### src/rtl/legv8_fetch_unit.sv
// legv8_fetch_unit: instruction fetch stage for the LEGv8 core.
//
// Owns the program counter and fetches one word at a time from instruction
// memory over a req/ack handshake. It holds that word for the control unit
// under a valid/ready handshake. When the word is consumed, it applies the
// next-PC selection returned by the control unit.
//
//   state | meaning
//   ------+---------------------------------------------------------------
//   REQ   | issue request for pc (first cycle after reset/consume arms req)
//   WAIT  | request outstanding, memory has not acked yet
//   HOLD  | instruction held and valid, waiting for the control unit
//   HALT  | misaligned register target seen; frozen until reset
//
// imem_req is a registered output. On reset the FSM enters REQ with
// imem_req low. The first REQ cycle after reset is only used to raise
// imem_req, so any acks still arriving from the aborted fetch are dropped.
// After a consume, the FSM enters REQ with imem_req already high. This keeps
// the zero-wait throughput at one instruction every two cycles.

module legv8_fetch_unit #(
    parameter logic [63:0] RESET_PC = 64'h0
) (
    input  logic        clock,
    input  logic        reset,
    output logic        imem_req,
    output logic [63:0] imem_addr,
    input  logic        imem_ack,
    input  logic [31:0] imem_rdata,
    output logic [31:0] instruction,
    output logic        instr_valid,
    input  logic        instr_ready,
    input  logic [1:0]  pc_sel,
    input  logic [63:0] branch_offset,
    input  logic [63:0] branch_target,
    output logic [63:0] pc,
    output logic [63:0] pc_plus4,
    output logic        align_fault,
    output logic [31:0] instr_count
);

    typedef enum logic [1:0] {
        REQ  = 2'd0,
        WAIT = 2'd1,
        HOLD = 2'd2,
        HALT = 2'd3
    } state_t;

    state_t      state;
    logic [63:0] offset_bytes;
    logic [63:0] next_pc;
    logic        target_misaligned;

    assign imem_addr = pc;
    assign pc_plus4  = pc + 64'd4;

    // Next-PC selection; the word offset's top two bits fall off the shift.
    always_comb begin
        offset_bytes      = branch_offset << 2;
        next_pc           = pc_plus4;
        target_misaligned = 1'b0;
        case (pc_sel)
            2'b01:   next_pc = pc + offset_bytes;
            2'b10: begin
                next_pc           = branch_target;
                target_misaligned = (branch_target[1:0] != 2'b00);
            end
            default: next_pc = pc_plus4;
        endcase
    end

    // Fetch FSM with registered handshake outputs, PC and counters.
    always_ff @(posedge clock) begin
        if (reset) begin
            state       <= REQ;
            pc          <= RESET_PC;
            instruction <= 32'h0;
            instr_valid <= 1'b0;
            imem_req    <= 1'b0;
            align_fault <= 1'b0;
            instr_count <= 32'h0;
        end else begin
            case (state)
                REQ: begin
                    if (!imem_req) begin
                        imem_req <= 1'b1;
                    end else if (imem_ack) begin
                        instruction <= imem_rdata;
                        instr_valid <= 1'b1;
                        imem_req    <= 1'b0;
                        state       <= HOLD;
                    end else begin
                        state <= WAIT;
                    end
                end
                WAIT: begin
                    if (imem_ack) begin
                        instruction <= imem_rdata;
                        instr_valid <= 1'b1;
                        imem_req    <= 1'b0;
                        state       <= HOLD;
                    end
                end
                HOLD: begin
                    if (instr_ready) begin
                        instr_valid <= 1'b0;
                        instr_count <= instr_count + 32'd1;
                        pc          <= next_pc;
                        if (target_misaligned) begin
                            align_fault <= 1'b1;
                            state       <= HALT;
                        end else begin
                            imem_req <= 1'b1;
                            state    <= REQ;
                        end
                    end
                end
                default: begin
                    imem_req    <= 1'b0;
                    instr_valid <= 1'b0;
                end
            endcase
        end
    end

endmodule

### config.mk
export PLATFORM = ihp-sg13g2
export DESIGN_NAME = legv8_fetch_unit
export DESIGN_NICKNAME = d
export VERILOG_FILES = /design/src/rtl/legv8_fetch_unit.sv
export SDC_FILE = /design/constraint.sdc
export NUM_CORES = 1
export LEC_CHECK = 0
export BUFFER_PORTS_ARGS = -buffer_cell sg13g2_buf_4
export CORE_MARGIN = 30
export CORE_UTILIZATION = 48
export DETAILED_ROUTE_END_ITERATION = 8
export HOLD_SLACK_MARGIN = 0.05
export PLACE_DENSITY = 0.78
export SLEW_MARGIN = 25
export SYNTH_ARGS = -nofsm -noshare
export SYNTH_HDL_FRONTEND = slang
export SYNTH_SLANG_ARGS = --single-unit
### constraint.sdc
create_clock -name clock -period 9.1 [get_ports clock]
set_input_delay 1.365 -clock clock [delete_from_list [all_inputs] [get_ports clock]]
set_output_delay 1.365 -clock clock [all_outputs]
set_load 0.02 [all_outputs]
==> flow_summary.toml, run 1 <==
[final_layout]
multiInputGateArea_mm2 = 0.0138
final_util_pct = 64.5
regArea_mm2 = 0.00652
final_cell_count_no_fill = 2375
syn_to_final_growth_pct = 31.7
antennaDiodeCount = 0
design_area_mm2 = 0.0304
drive_gt1_share_pct = 20.3
nets = 2538
fillers = 2514

[cts]
cts_resized = 0
clkSinkCount = 133
insertion_delay_ns = 0.38
numCtsBuffers = 49
cts_tree = "built"
cts_setup_buffers = 0
h-tree-depth = 5
clkTransAtPathRegs_ns = 0.03
cts_max_path_buffers = 3
hold_buffers = 0
cts_root_buf = "buf_8"

[setup_path]
cp.required_ns = 7.74
path_cells = "and4_1, nand4_1, nor2_1, nand3_1, nor2_2, nand3_1, nor3_2, and3_1, and3_1, and3_1, and2_1, and4_1, and3_1, and2_1, nand3_1, xnor2_1, buf_4"
cpPeakStageDelay_ns = 0.28
cp.arrival_ns = 3.84
end_kind = "primary output"
worstPathMaxFanout = 8
crit_slowest_cell = "dfrbpq_1"
startpoint_type = "flip-flop"
cpMostUsedCell = "and3_1"
crit_type = "reg -> out"

[run]
maxCapViolations = 0

[yosys]
yosysMostFrequentCell = "nor2_1"
netlist_area_mm2 = 0.0231
synth.ff_latch_count = 133
yosysWarnings = 1
synth_area_leaders = "dfrbpq_1 (28%), nor2_1 (8.2%), xnor2_1 (7.7%)"
yosys-top-cells-count = "nor2_1 (261), buf_1 (225), nand2_1 (224)"
yosys.area.top_type_share_pct = 28.2
netlist_instances = 1894
synth_top_area_cell = "dfrbpq_1"
syn_area_per_cell_um2 = 12.2
ys_seq_area_share_pct = 28.2
yosysUniqueCellTypes = 33
synthFlopType = "dfrbpq_1"

[routing]
vias_per_cell = 5.98
routed_wl_mm = 71.9
drc_errors = 0
dr_wl_metal3_mm = 30.1
routedWlPerCell_um = 30.3
firstDrtPassIters = 4
wl_metal4_mm = 3.24
num_vias = 14200
drt-initial-drc-count = 945
wl_metal2_mm = 38.6
ant_nets = 0

[global_routing]
overflow = 0
antenna_found_initial = 0
first_global_vias = 13700
track_usage_pct = 11.6
grt_pass1_wl_mm = 103
grt_max_degree = 17

[power]
switching_share_pct = 22.7
pwr-share-seq_pct = 43.4
p_comb_share_pct = 17.2
leakagePower_nw = 1260
powerDensity_mw_per_mm2 = 63.4
ir_drop_mv = 2.60
clock_power_share_pct = 39.4
internal_power_mw = 1.49
p_sw_uw = 438

[place]
placed_cells = 2321
place_area_mm2 = 0.0289
portBuffers = 422
hpwl_mm = 61.1
place.gp.congestion = 0.599

[sta]
holdWs_ns = 0.285
drv_fanout = 1
drv_slew = 0
setup_viol = 0
max-slew-margin-rel_pct = 85.6
hold_violations = 0
finClkSkew_ns = 0.0191
min_period_over_period_pct = 57.2
rsz0062_at_grt = "no"
fin_tns_setup_ns = 0
fmax_mhz = 192
period_needed_ns = 5.21
worstMarginPinSlew_ns = 0.361

[die]
core_mm2 = 0.0472
fp.dieH_um = 279
taps = 0
num_io_pins = 425
initial_core_util_pct = 49.0
rows = 57
die_w_um = 279
die_area_mm2 = 0.0781

[min_path]
hold_class = "reg -> reg"

[outcome]
status = "finished, violations left"
violations = "max-fanout violations"
==> routing by layer <==
| metal | GRT usage [%] | share of wire (%) | up-vias |
|---|---|---|---|
| Metal5 | 0 | 0 | - |
| Metal4 | 0.409 | 4.5 | 0 |
| Metal3 | 17.5 | 42 | 501 |
| Metal2 | 29.9 | 54 | 6619 |
| Metal1 | - | - | 7083 |
==> path summary, 6_finish.rpt <==
path                         to    startpoint  slack, ns  depth (start not counted)
hold / removal      instr_valid   instr_valid       0.29                          2
setup / recovery   pc_plus4[63]  imem_addr[5]       3.89                         17
hold reg to reg     instr_valid   instr_valid       0.29                          2
setup reg to reg  imem_addr[63]  imem_addr[5]       5.44                         18
==> sequential cells by signal, summed over array words and instances (netlist names) <==
name,cells
imem_req,1
align_fault,1
instr_count,32
instr_valid,1
imem_addr,64
instruction,32
state,2
==> logic make-up (layout without fill, tap and decap cells) <==
logic type | Yosys count | after routing | synth area share (%)
AO/OA/AOI/OAI | 436 | 436 | 18.5
XOR/XNOR | 210 | 210 | 13.2
buffers and inverters | 359 | 708 | 12.3
flip-flops | 133 | 133 | 28.2
multiplexers | 25 | 25 | 1.96
other | 1 | 133 | 0.0314
AND/OR/NAND/NOR | 730 | 730 | 25.8
==> layout by cell type, fill, tap and decap left out, drive strengths merged, types with 22 or more instances in the layout <==
| cell | Yosys | layout |
|---|---|---|
| a22oi | 44 | 44 |
| buf | 280 | 624 |
| o21ai | 180 | 180 |
| a21o | 30 | 30 |
| dfrbpq | 133 | 133 |
| xnor2 | 123 | 123 |
| nor2 | 268 | 268 |
| xor2 | 87 | 87 |
| tiehi | 1 | 133 |
| a221oi | 25 | 25 |
| nand2 | 225 | 225 |
| mux2 | 25 | 25 |
| and2 | 22 | 22 |
| inv | 79 | 84 |
| a21oi | 157 | 157 |
| nand3 | 47 | 47 |
| nor3 | 51 | 51 |
==> worst max-delay path, delay by kind of cell (launching register included) <==
family,cells,cell delay (ns)
AND/OR/NAND/NOR,15,2.90
XOR/XNOR,1,0.12
flip-flops,1,0.28
buffers and inverters,1,0.14
==> final cells by class <==
type | instances | area share [%]
clock buffers | 49 | 4.94
clock inverters | 5 | 0.0894
inverters | 79 | 1.41
multi-input cells | 1401 | 45.2
flip-flops and latches | 133 | 21.4
tie cells | 133 | 3.17
repair buffers | 575 | 23.8
==> power by group through the flow <==
| stage | logic, mW | registers (mW) | clock network [mW] |
|---|---|---|---|
| after floorplan | 0.190 | 0.847 | 0 |
| after global placement | 0.321 | 0.842 | 0 |
| after detailed placement | 0.328 | 0.843 | 0 |
| after CTS | 0.330 | 0.836 | 0.765 |
| after global routing | 0.360 | 0.838 | 0.794 |
| final | 0.333 | 0.837 | 0.759 |
==> stage by stage <==
stage	power [mW]	setup WS (ns)
2_1_floorplan	1.04	4.77
3_3_place_gp	1.16	4.37
3_5_place_dp	1.17	4.30
4_1_cts	1.93	3.87
5_1_grt	1.99	3.59
6_report	1.93	3.89
(Power assumes the default switching activity.)
==> run 2: changes to the inputs <==
==> constraint.sdc (replaced) <==
create_clock -name clock -period 5.1 [get_ports clock]
set_input_delay 0.765 -clock clock [delete_from_list [all_inputs] [get_ports clock]]
set_output_delay 0.765 -clock clock [all_outputs]
set_load 0.02 [all_outputs]
==> run 2 against run 1 <==
  * Flip-flop and latch count did not move
  * Final area fell by 0.26%
  * First-iteration DRC count fell by 1.7%
  * Clock power rose by 79%
  * The run still ends with max-fanout violations unresolved
  * Count of clock-buffer cells in the layout did not move
  * Wire length fell by 0.22%
  * Critical endpoint unchanged
==> flow_summary.toml, run 2 (synthesized netlist as in run 1, its figures left out) <==
[run]
maxCapViolations = 0

[cts]
insertion_delay_ns = 0.39
clkTransAtPathRegs_ns = 0.03
cts_setup_buffers = 0
cts_resized = 0
clkSinkCount = 133
cts_tree = "built"
cts_root_buf = "buf_8"
h-tree-depth = 5
hold_buffers = 0
cts_max_path_buffers = 3
numCtsBuffers = 49

[setup_path]
cpLargestDelayFamily = "simple AND/OR/NAND/NOR gates"
cpPeakStageDelay_ns = 0.28
worstPathMaxFanout = 8
cp.arrival_ns = 3.79
path_cells = "and4_1, nand4_1, nor2_1, nand3_1, nor2_2, nand3_1, nor3_2, and3_1, and3_1, and3_1, and2_1, and4_1, and3_1, and2_1, nand3_1, xnor2_1, buf_4"
crit_type = "reg -> out"
crit_slowest_cell = "dfrbpq_1"
cp_num_buf_inv = 1
startpoint_type = "flip-flop"
cpMostUsedCell = "and3_1"
cp.required_ns = 4.34
end_kind = "primary output"

[sta]
max-slew-margin-rel_pct = 82.1
fmax_mhz = 219
drv_fanout = 1
holdWs_ns = 0.288
rsz0062_at_grt = "no"
fin_ws_ns = 0.541
worstMarginPinSlew_ns = 0.450
hold_violations = 0
fin_tns_setup_ns = 0
min_period_over_period_pct = 89.4
finClkSkew_ns = 0.0342
period_needed_ns = 4.56
drv_slew = 0
setup_viol = 0

[final_layout]
nets = 2527
syn_to_final_growth_pct = 31.4
fillers = 2490
drive_gt1_share_pct = 20.4
largest_reg_flops = 64
antennaDiodeCount = 0
final_common_cell = "buf_4"
regArea_mm2 = 0.00652
layout_common_cells = "buf_4 (422), nor2_1 (261), nand2_1 (224)"
multiInputGateArea_mm2 = 0.0138

[min_path]
hold_class = "reg -> reg"

[place]
hpwl_mm = 60.9
portBuffers = 422
place.gp.congestion = 0.601
pre_cts_ws_ns = 0.985

[die]
core_mm2 = 0.0472
fp.dieH_um = 279
rows = 57
initial_core_util_pct = 49.0
die_w_um = 279
die_area_mm2 = 0.0781
taps = 0
num_io_pins = 425

[routing]
num_vias = 14100
routed_wl_mm = 71.8
firstDrtPassIters = 5
drc_errors = 0
drt-initial-drc-count = 929
vias_per_cell = 5.96
routedWlPerCell_um = 30.4
ant_nets = 0

[outcome]
violations = "max-fanout violations"
status = "finished, violations left"

[power]
powerDensity_mw_per_mm2 = 113
leakagePower_nw = 1270
total_power_mw = 3.44
ir_drop_mv = 1.88

[global_routing]
track_usage_pct = 11.6
grt_max_degree = 17
grt_pass1_wl_mm = 103
antenna_found_initial = 0
first_global_vias = 13700
overflow = 0
run 2: changes by cell type in the layout (fill, tap and decap cells not counted), sizes merged:
cell  change
buf      -11
run 2: path summary, 6_finish.rpt:
kind	from	to	slack, ns	depth (start not counted)
worst min register to register	instr_valid	instr_valid	0.29	2
worst min-delay path	instr_valid	instr_valid	0.29	2
worst max-delay path	imem_addr[5]	pc_plus4[63]	0.54	17
worst max register to register	imem_addr[5]	imem_addr[62]	1.47	18
run 2: per-layer routing:
metal / routed length [um] / track usage (%)
Metal2: 38200 / 29.8
Metal5: 11 / 0
Metal4: 3730 / 0.531
Metal3: 29900 / 17.4
run 2: report_power, final:
group	switching [mW]	internal (mW)	total (mW)
Clock	0.425	0.933	1.36
Combinational	0.331	0.257	0.589
Sequential	0.0272	1.47	1.49
Total	0.783	2.66	3.44
run 2: worst register-to-register path, stage delays in order (launching register included):
cell and delay, ns:
dfrbpq_1 0.28, and4_1 0.27, nand4_1 0.20, nor2_1 0.20
nand3_1 0.18, nor2_2 0.10, nand3_1 0.17, nor3_2 0.18
and3_1 0.22, and3_1 0.25, and3_1 0.18, and2_1 0.15
and4_1 0.27, and3_1 0.20, and2_1 0.18, nand2_1 0.13
nor3_1 0.14, a221oi_1 0.06, o21ai_1 0.10
run 2: cell type report:
| class | instances | share of cell area [%] |
|---|---|---|
| Inverter | 79 | 1.42 |
| Clock buffer | 49 | 4.96 |
| Sequential cell | 133 | 21.5 |
| Clock inverter | 5 | 0.0897 |
| Multi-Input combinational cell | 1401 | 45.3 |
| Timing Repair Buffer | 564 | 23.6 |
| Tie cell | 133 | 3.18 |
run 2: stage by stage:
stage          util, %  cell area [um^2]  instances
2_1_floorplan        -             24100       2026
3_3_place_gp      61.1             28800       2310
3_5_place_dp      61.1             28800       2310
4_1_cts           64.4             30300       2364
5_1_grt           64.4             30300       2364
6_report          64.4             30300       2364
==> run 3: changes to the inputs <==
--- a/config.mk
+++ b/config.mk
@@ -6,11 +6,12 @@
 export NUM_CORES = 1
 export LEC_CHECK = 0
 export BUFFER_PORTS_ARGS = -buffer_cell sg13g2_buf_4
+export CORE_ASPECT_RATIO = 1.4
 export CORE_MARGIN = 30
-export CORE_UTILIZATION = 48
+export CORE_UTILIZATION = 30
 export DETAILED_ROUTE_END_ITERATION = 8
 export HOLD_SLACK_MARGIN = 0.05
-export PLACE_DENSITY = 0.78
+export PLACE_DENSITY_LB_ADDON = 0.12
 export SLEW_MARGIN = 25
 export SYNTH_ARGS = -nofsm -noshare
 export SYNTH_HDL_FRONTEND = slang
==> run 3 against run 2 <==
  * The flow still finishes with violations (max-fanout violations)
  * Register-to-register slack worse by 0.06 ns
  * Via count is 3.6% lower
  * Clock power is 41% higher
  * Die area is 47% higher
  * Core utilization is 23 points lower
  * Final area is 2.6% higher
  * Setup slack worse by 0.019 ns
  * Combinational power is 1% higher
  * Sequential power hardly changed
  * Global-route usage is 2.8 points lower
  * Critical path depth stayed put
  * Fmax is 0.41% lower
==> flow_summary.toml, run 3 (synthesized netlist as in run 1, its figures left out) <==
[power]
ir_drop_mv = 2.52
powerDensity_mw_per_mm2 = 129
total_power_mw = 4.01
leakagePower_nw = 3010

[place]
pre_cts_ws_ns = 0.805
placed_cells = 2319
portBuffers = 422
hpwl_mm = 67.1
place.gp.congestion = 0.605

[setup_path]
startpoint_type = "flip-flop"
worstPathMaxFanout = 8
end_kind = "primary output"
path_cells = "and4_1, nand4_1, nor2_1, nand3_1, nor2_2, nand3_1, nor3_2, and3_1, and3_1, and3_1, and2_1, and4_1, and3_1, and2_1, nand3_1, xnor2_1, buf_4"
cp.required_ns = 4.34
r2r_cells = 18
crit_slowest_cell = "dfrbpq_1"
cpMostUsedCell = "and3_1"
cp.arrival_ns = 3.81
crit_type = "reg -> out"
cpPeakStageDelay_ns = 0.28

[final_layout]
layout_common_cells = "buf_4 (422), nor2_1 (261), nand2_1 (224)"
antennaDiodeCount = 0
drive_gt1_share_pct = 20.4
largest_reg_flops = 64
final_cell_count_no_fill = 2373
final_common_cell = "buf_4"
nets = 2536
syn_to_final_growth_pct = 34.7

[cts]
clkTransAtPathRegs_ns = 0.02
hold_buffers = 0
numCtsBuffers = 49
clkSinkCount = 133
cts_setup_buffers = 0
h-tree-depth = 5
cts_resized = 0
cts_max_path_buffers = 3
cts_tree = "built"
cts_root_buf = "buf_16"
insertion_delay_ns = 0.30

[die]
core_mm2 = 0.0761
initial_core_util_pct = 30.3
fp.dieH_um = 388
die_area_mm2 = 0.114
taps = 0
rows = 86
die_w_um = 295
num_io_pins = 425

[global_routing]
antenna_found_initial = 0
overflow = 0
track_usage_pct = 8.80
grt_pass1_wl_mm = 110
first_global_vias = 13900
grt_max_degree = 17

[sta]
worstMarginPinSlew_ns = 0.421
holdWs_ns = 0.297
fmax_mhz = 218
fin_tns_setup_ns = 0
rsz0062_at_grt = "no"
setup_viol = 0
min_period_over_period_pct = 89.8
drv_slew = 0
fin_ws_ns = 0.522
hold_violations = 0
max-slew-margin-rel_pct = 83.2
finClkSkew_ns = 0.0123
drv_fanout = 1
period_needed_ns = 4.58

[routing]
firstDrtPassIters = 4
routed_wl_mm = 78.7
num_vias = 13600
ant_nets = 0
vias_per_cell = 5.73
routedWlPerCell_um = 33.2
drc_errors = 0
drt-initial-drc-count = 594

[run]
maxCapViolations = 0

[outcome]
status = "finished, violations left"
violations = "max-fanout violations"

[min_path]
hold_class = "reg -> reg"
min_path_cells = 2
==> run 3: changes by cell type in the layout (fill, tap and decap cells not counted) <==
cell | previous run | this run
buf_16 | 16 | 49
buf_8 | 33 | 0
buf_1 | 142 | 151
==> run 3: final timing paths <==
kind              startpoint  slack [ns]              end
max             imem_addr[5]        0.52     pc_plus4[63]
min reg2reg  instruction[12]        0.30  instruction[12]
min          instruction[12]        0.30  instruction[12]
max reg2reg     imem_addr[5]        1.41    imem_addr[63]
==> run 3: layout make-up <==
class | instances | area [um^2]
Tie cell | 133 | 965
Fill cell | 4915 | 45000
Sequential cell | 133 | 6520
Clock inverter | 5 | 27.2
Clock buffer | 49 | 2220
Multi-Input combinational cell | 1401 | 13800
Inverter | 79 | 430
Timing Repair Buffer | 573 | 7220
==> run 3: stage by stage <==
| stage | utilization [%] | area, um^2 |
|---|---|---|
| after CTS | 40.9 | 31100 |
| after detailed placement | 37.9 | 28900 |
| final | 40.9 | 31100 |
| after global placement | 37.9 | 28900 |
| after global routing | 40.9 | 31100 |
| after floorplan | - | 24100 |
==> run 3: worst max-delay path: cells and delay by family (launching register included) <==
kind | cells | cell delay, ns
buffers and inverters | 1 | 0.16
xor gates and xnor gates | 1 | 0.15
DFF | 1 | 0.28
and+or+nand+nor | 15 | 2.91
==> run 3: routing by layer <==
metal | GRT usage (%) | routed length, um | vias up
Metal1 | - | - | 7088
Metal3 | 15.8 | 39500 | 244
Metal5 | 0 | 0 | -
Metal4 | 0.0936 | 1440 | 0
Metal2 | 19.6 | 37800 | 6257
==> run 3: where the power goes <==
part,internal [mW],switching (mW)
clock network,1.39,0.521
registers,1.47,0.0280
logic,0.259,0.336
total,3.12,0.885
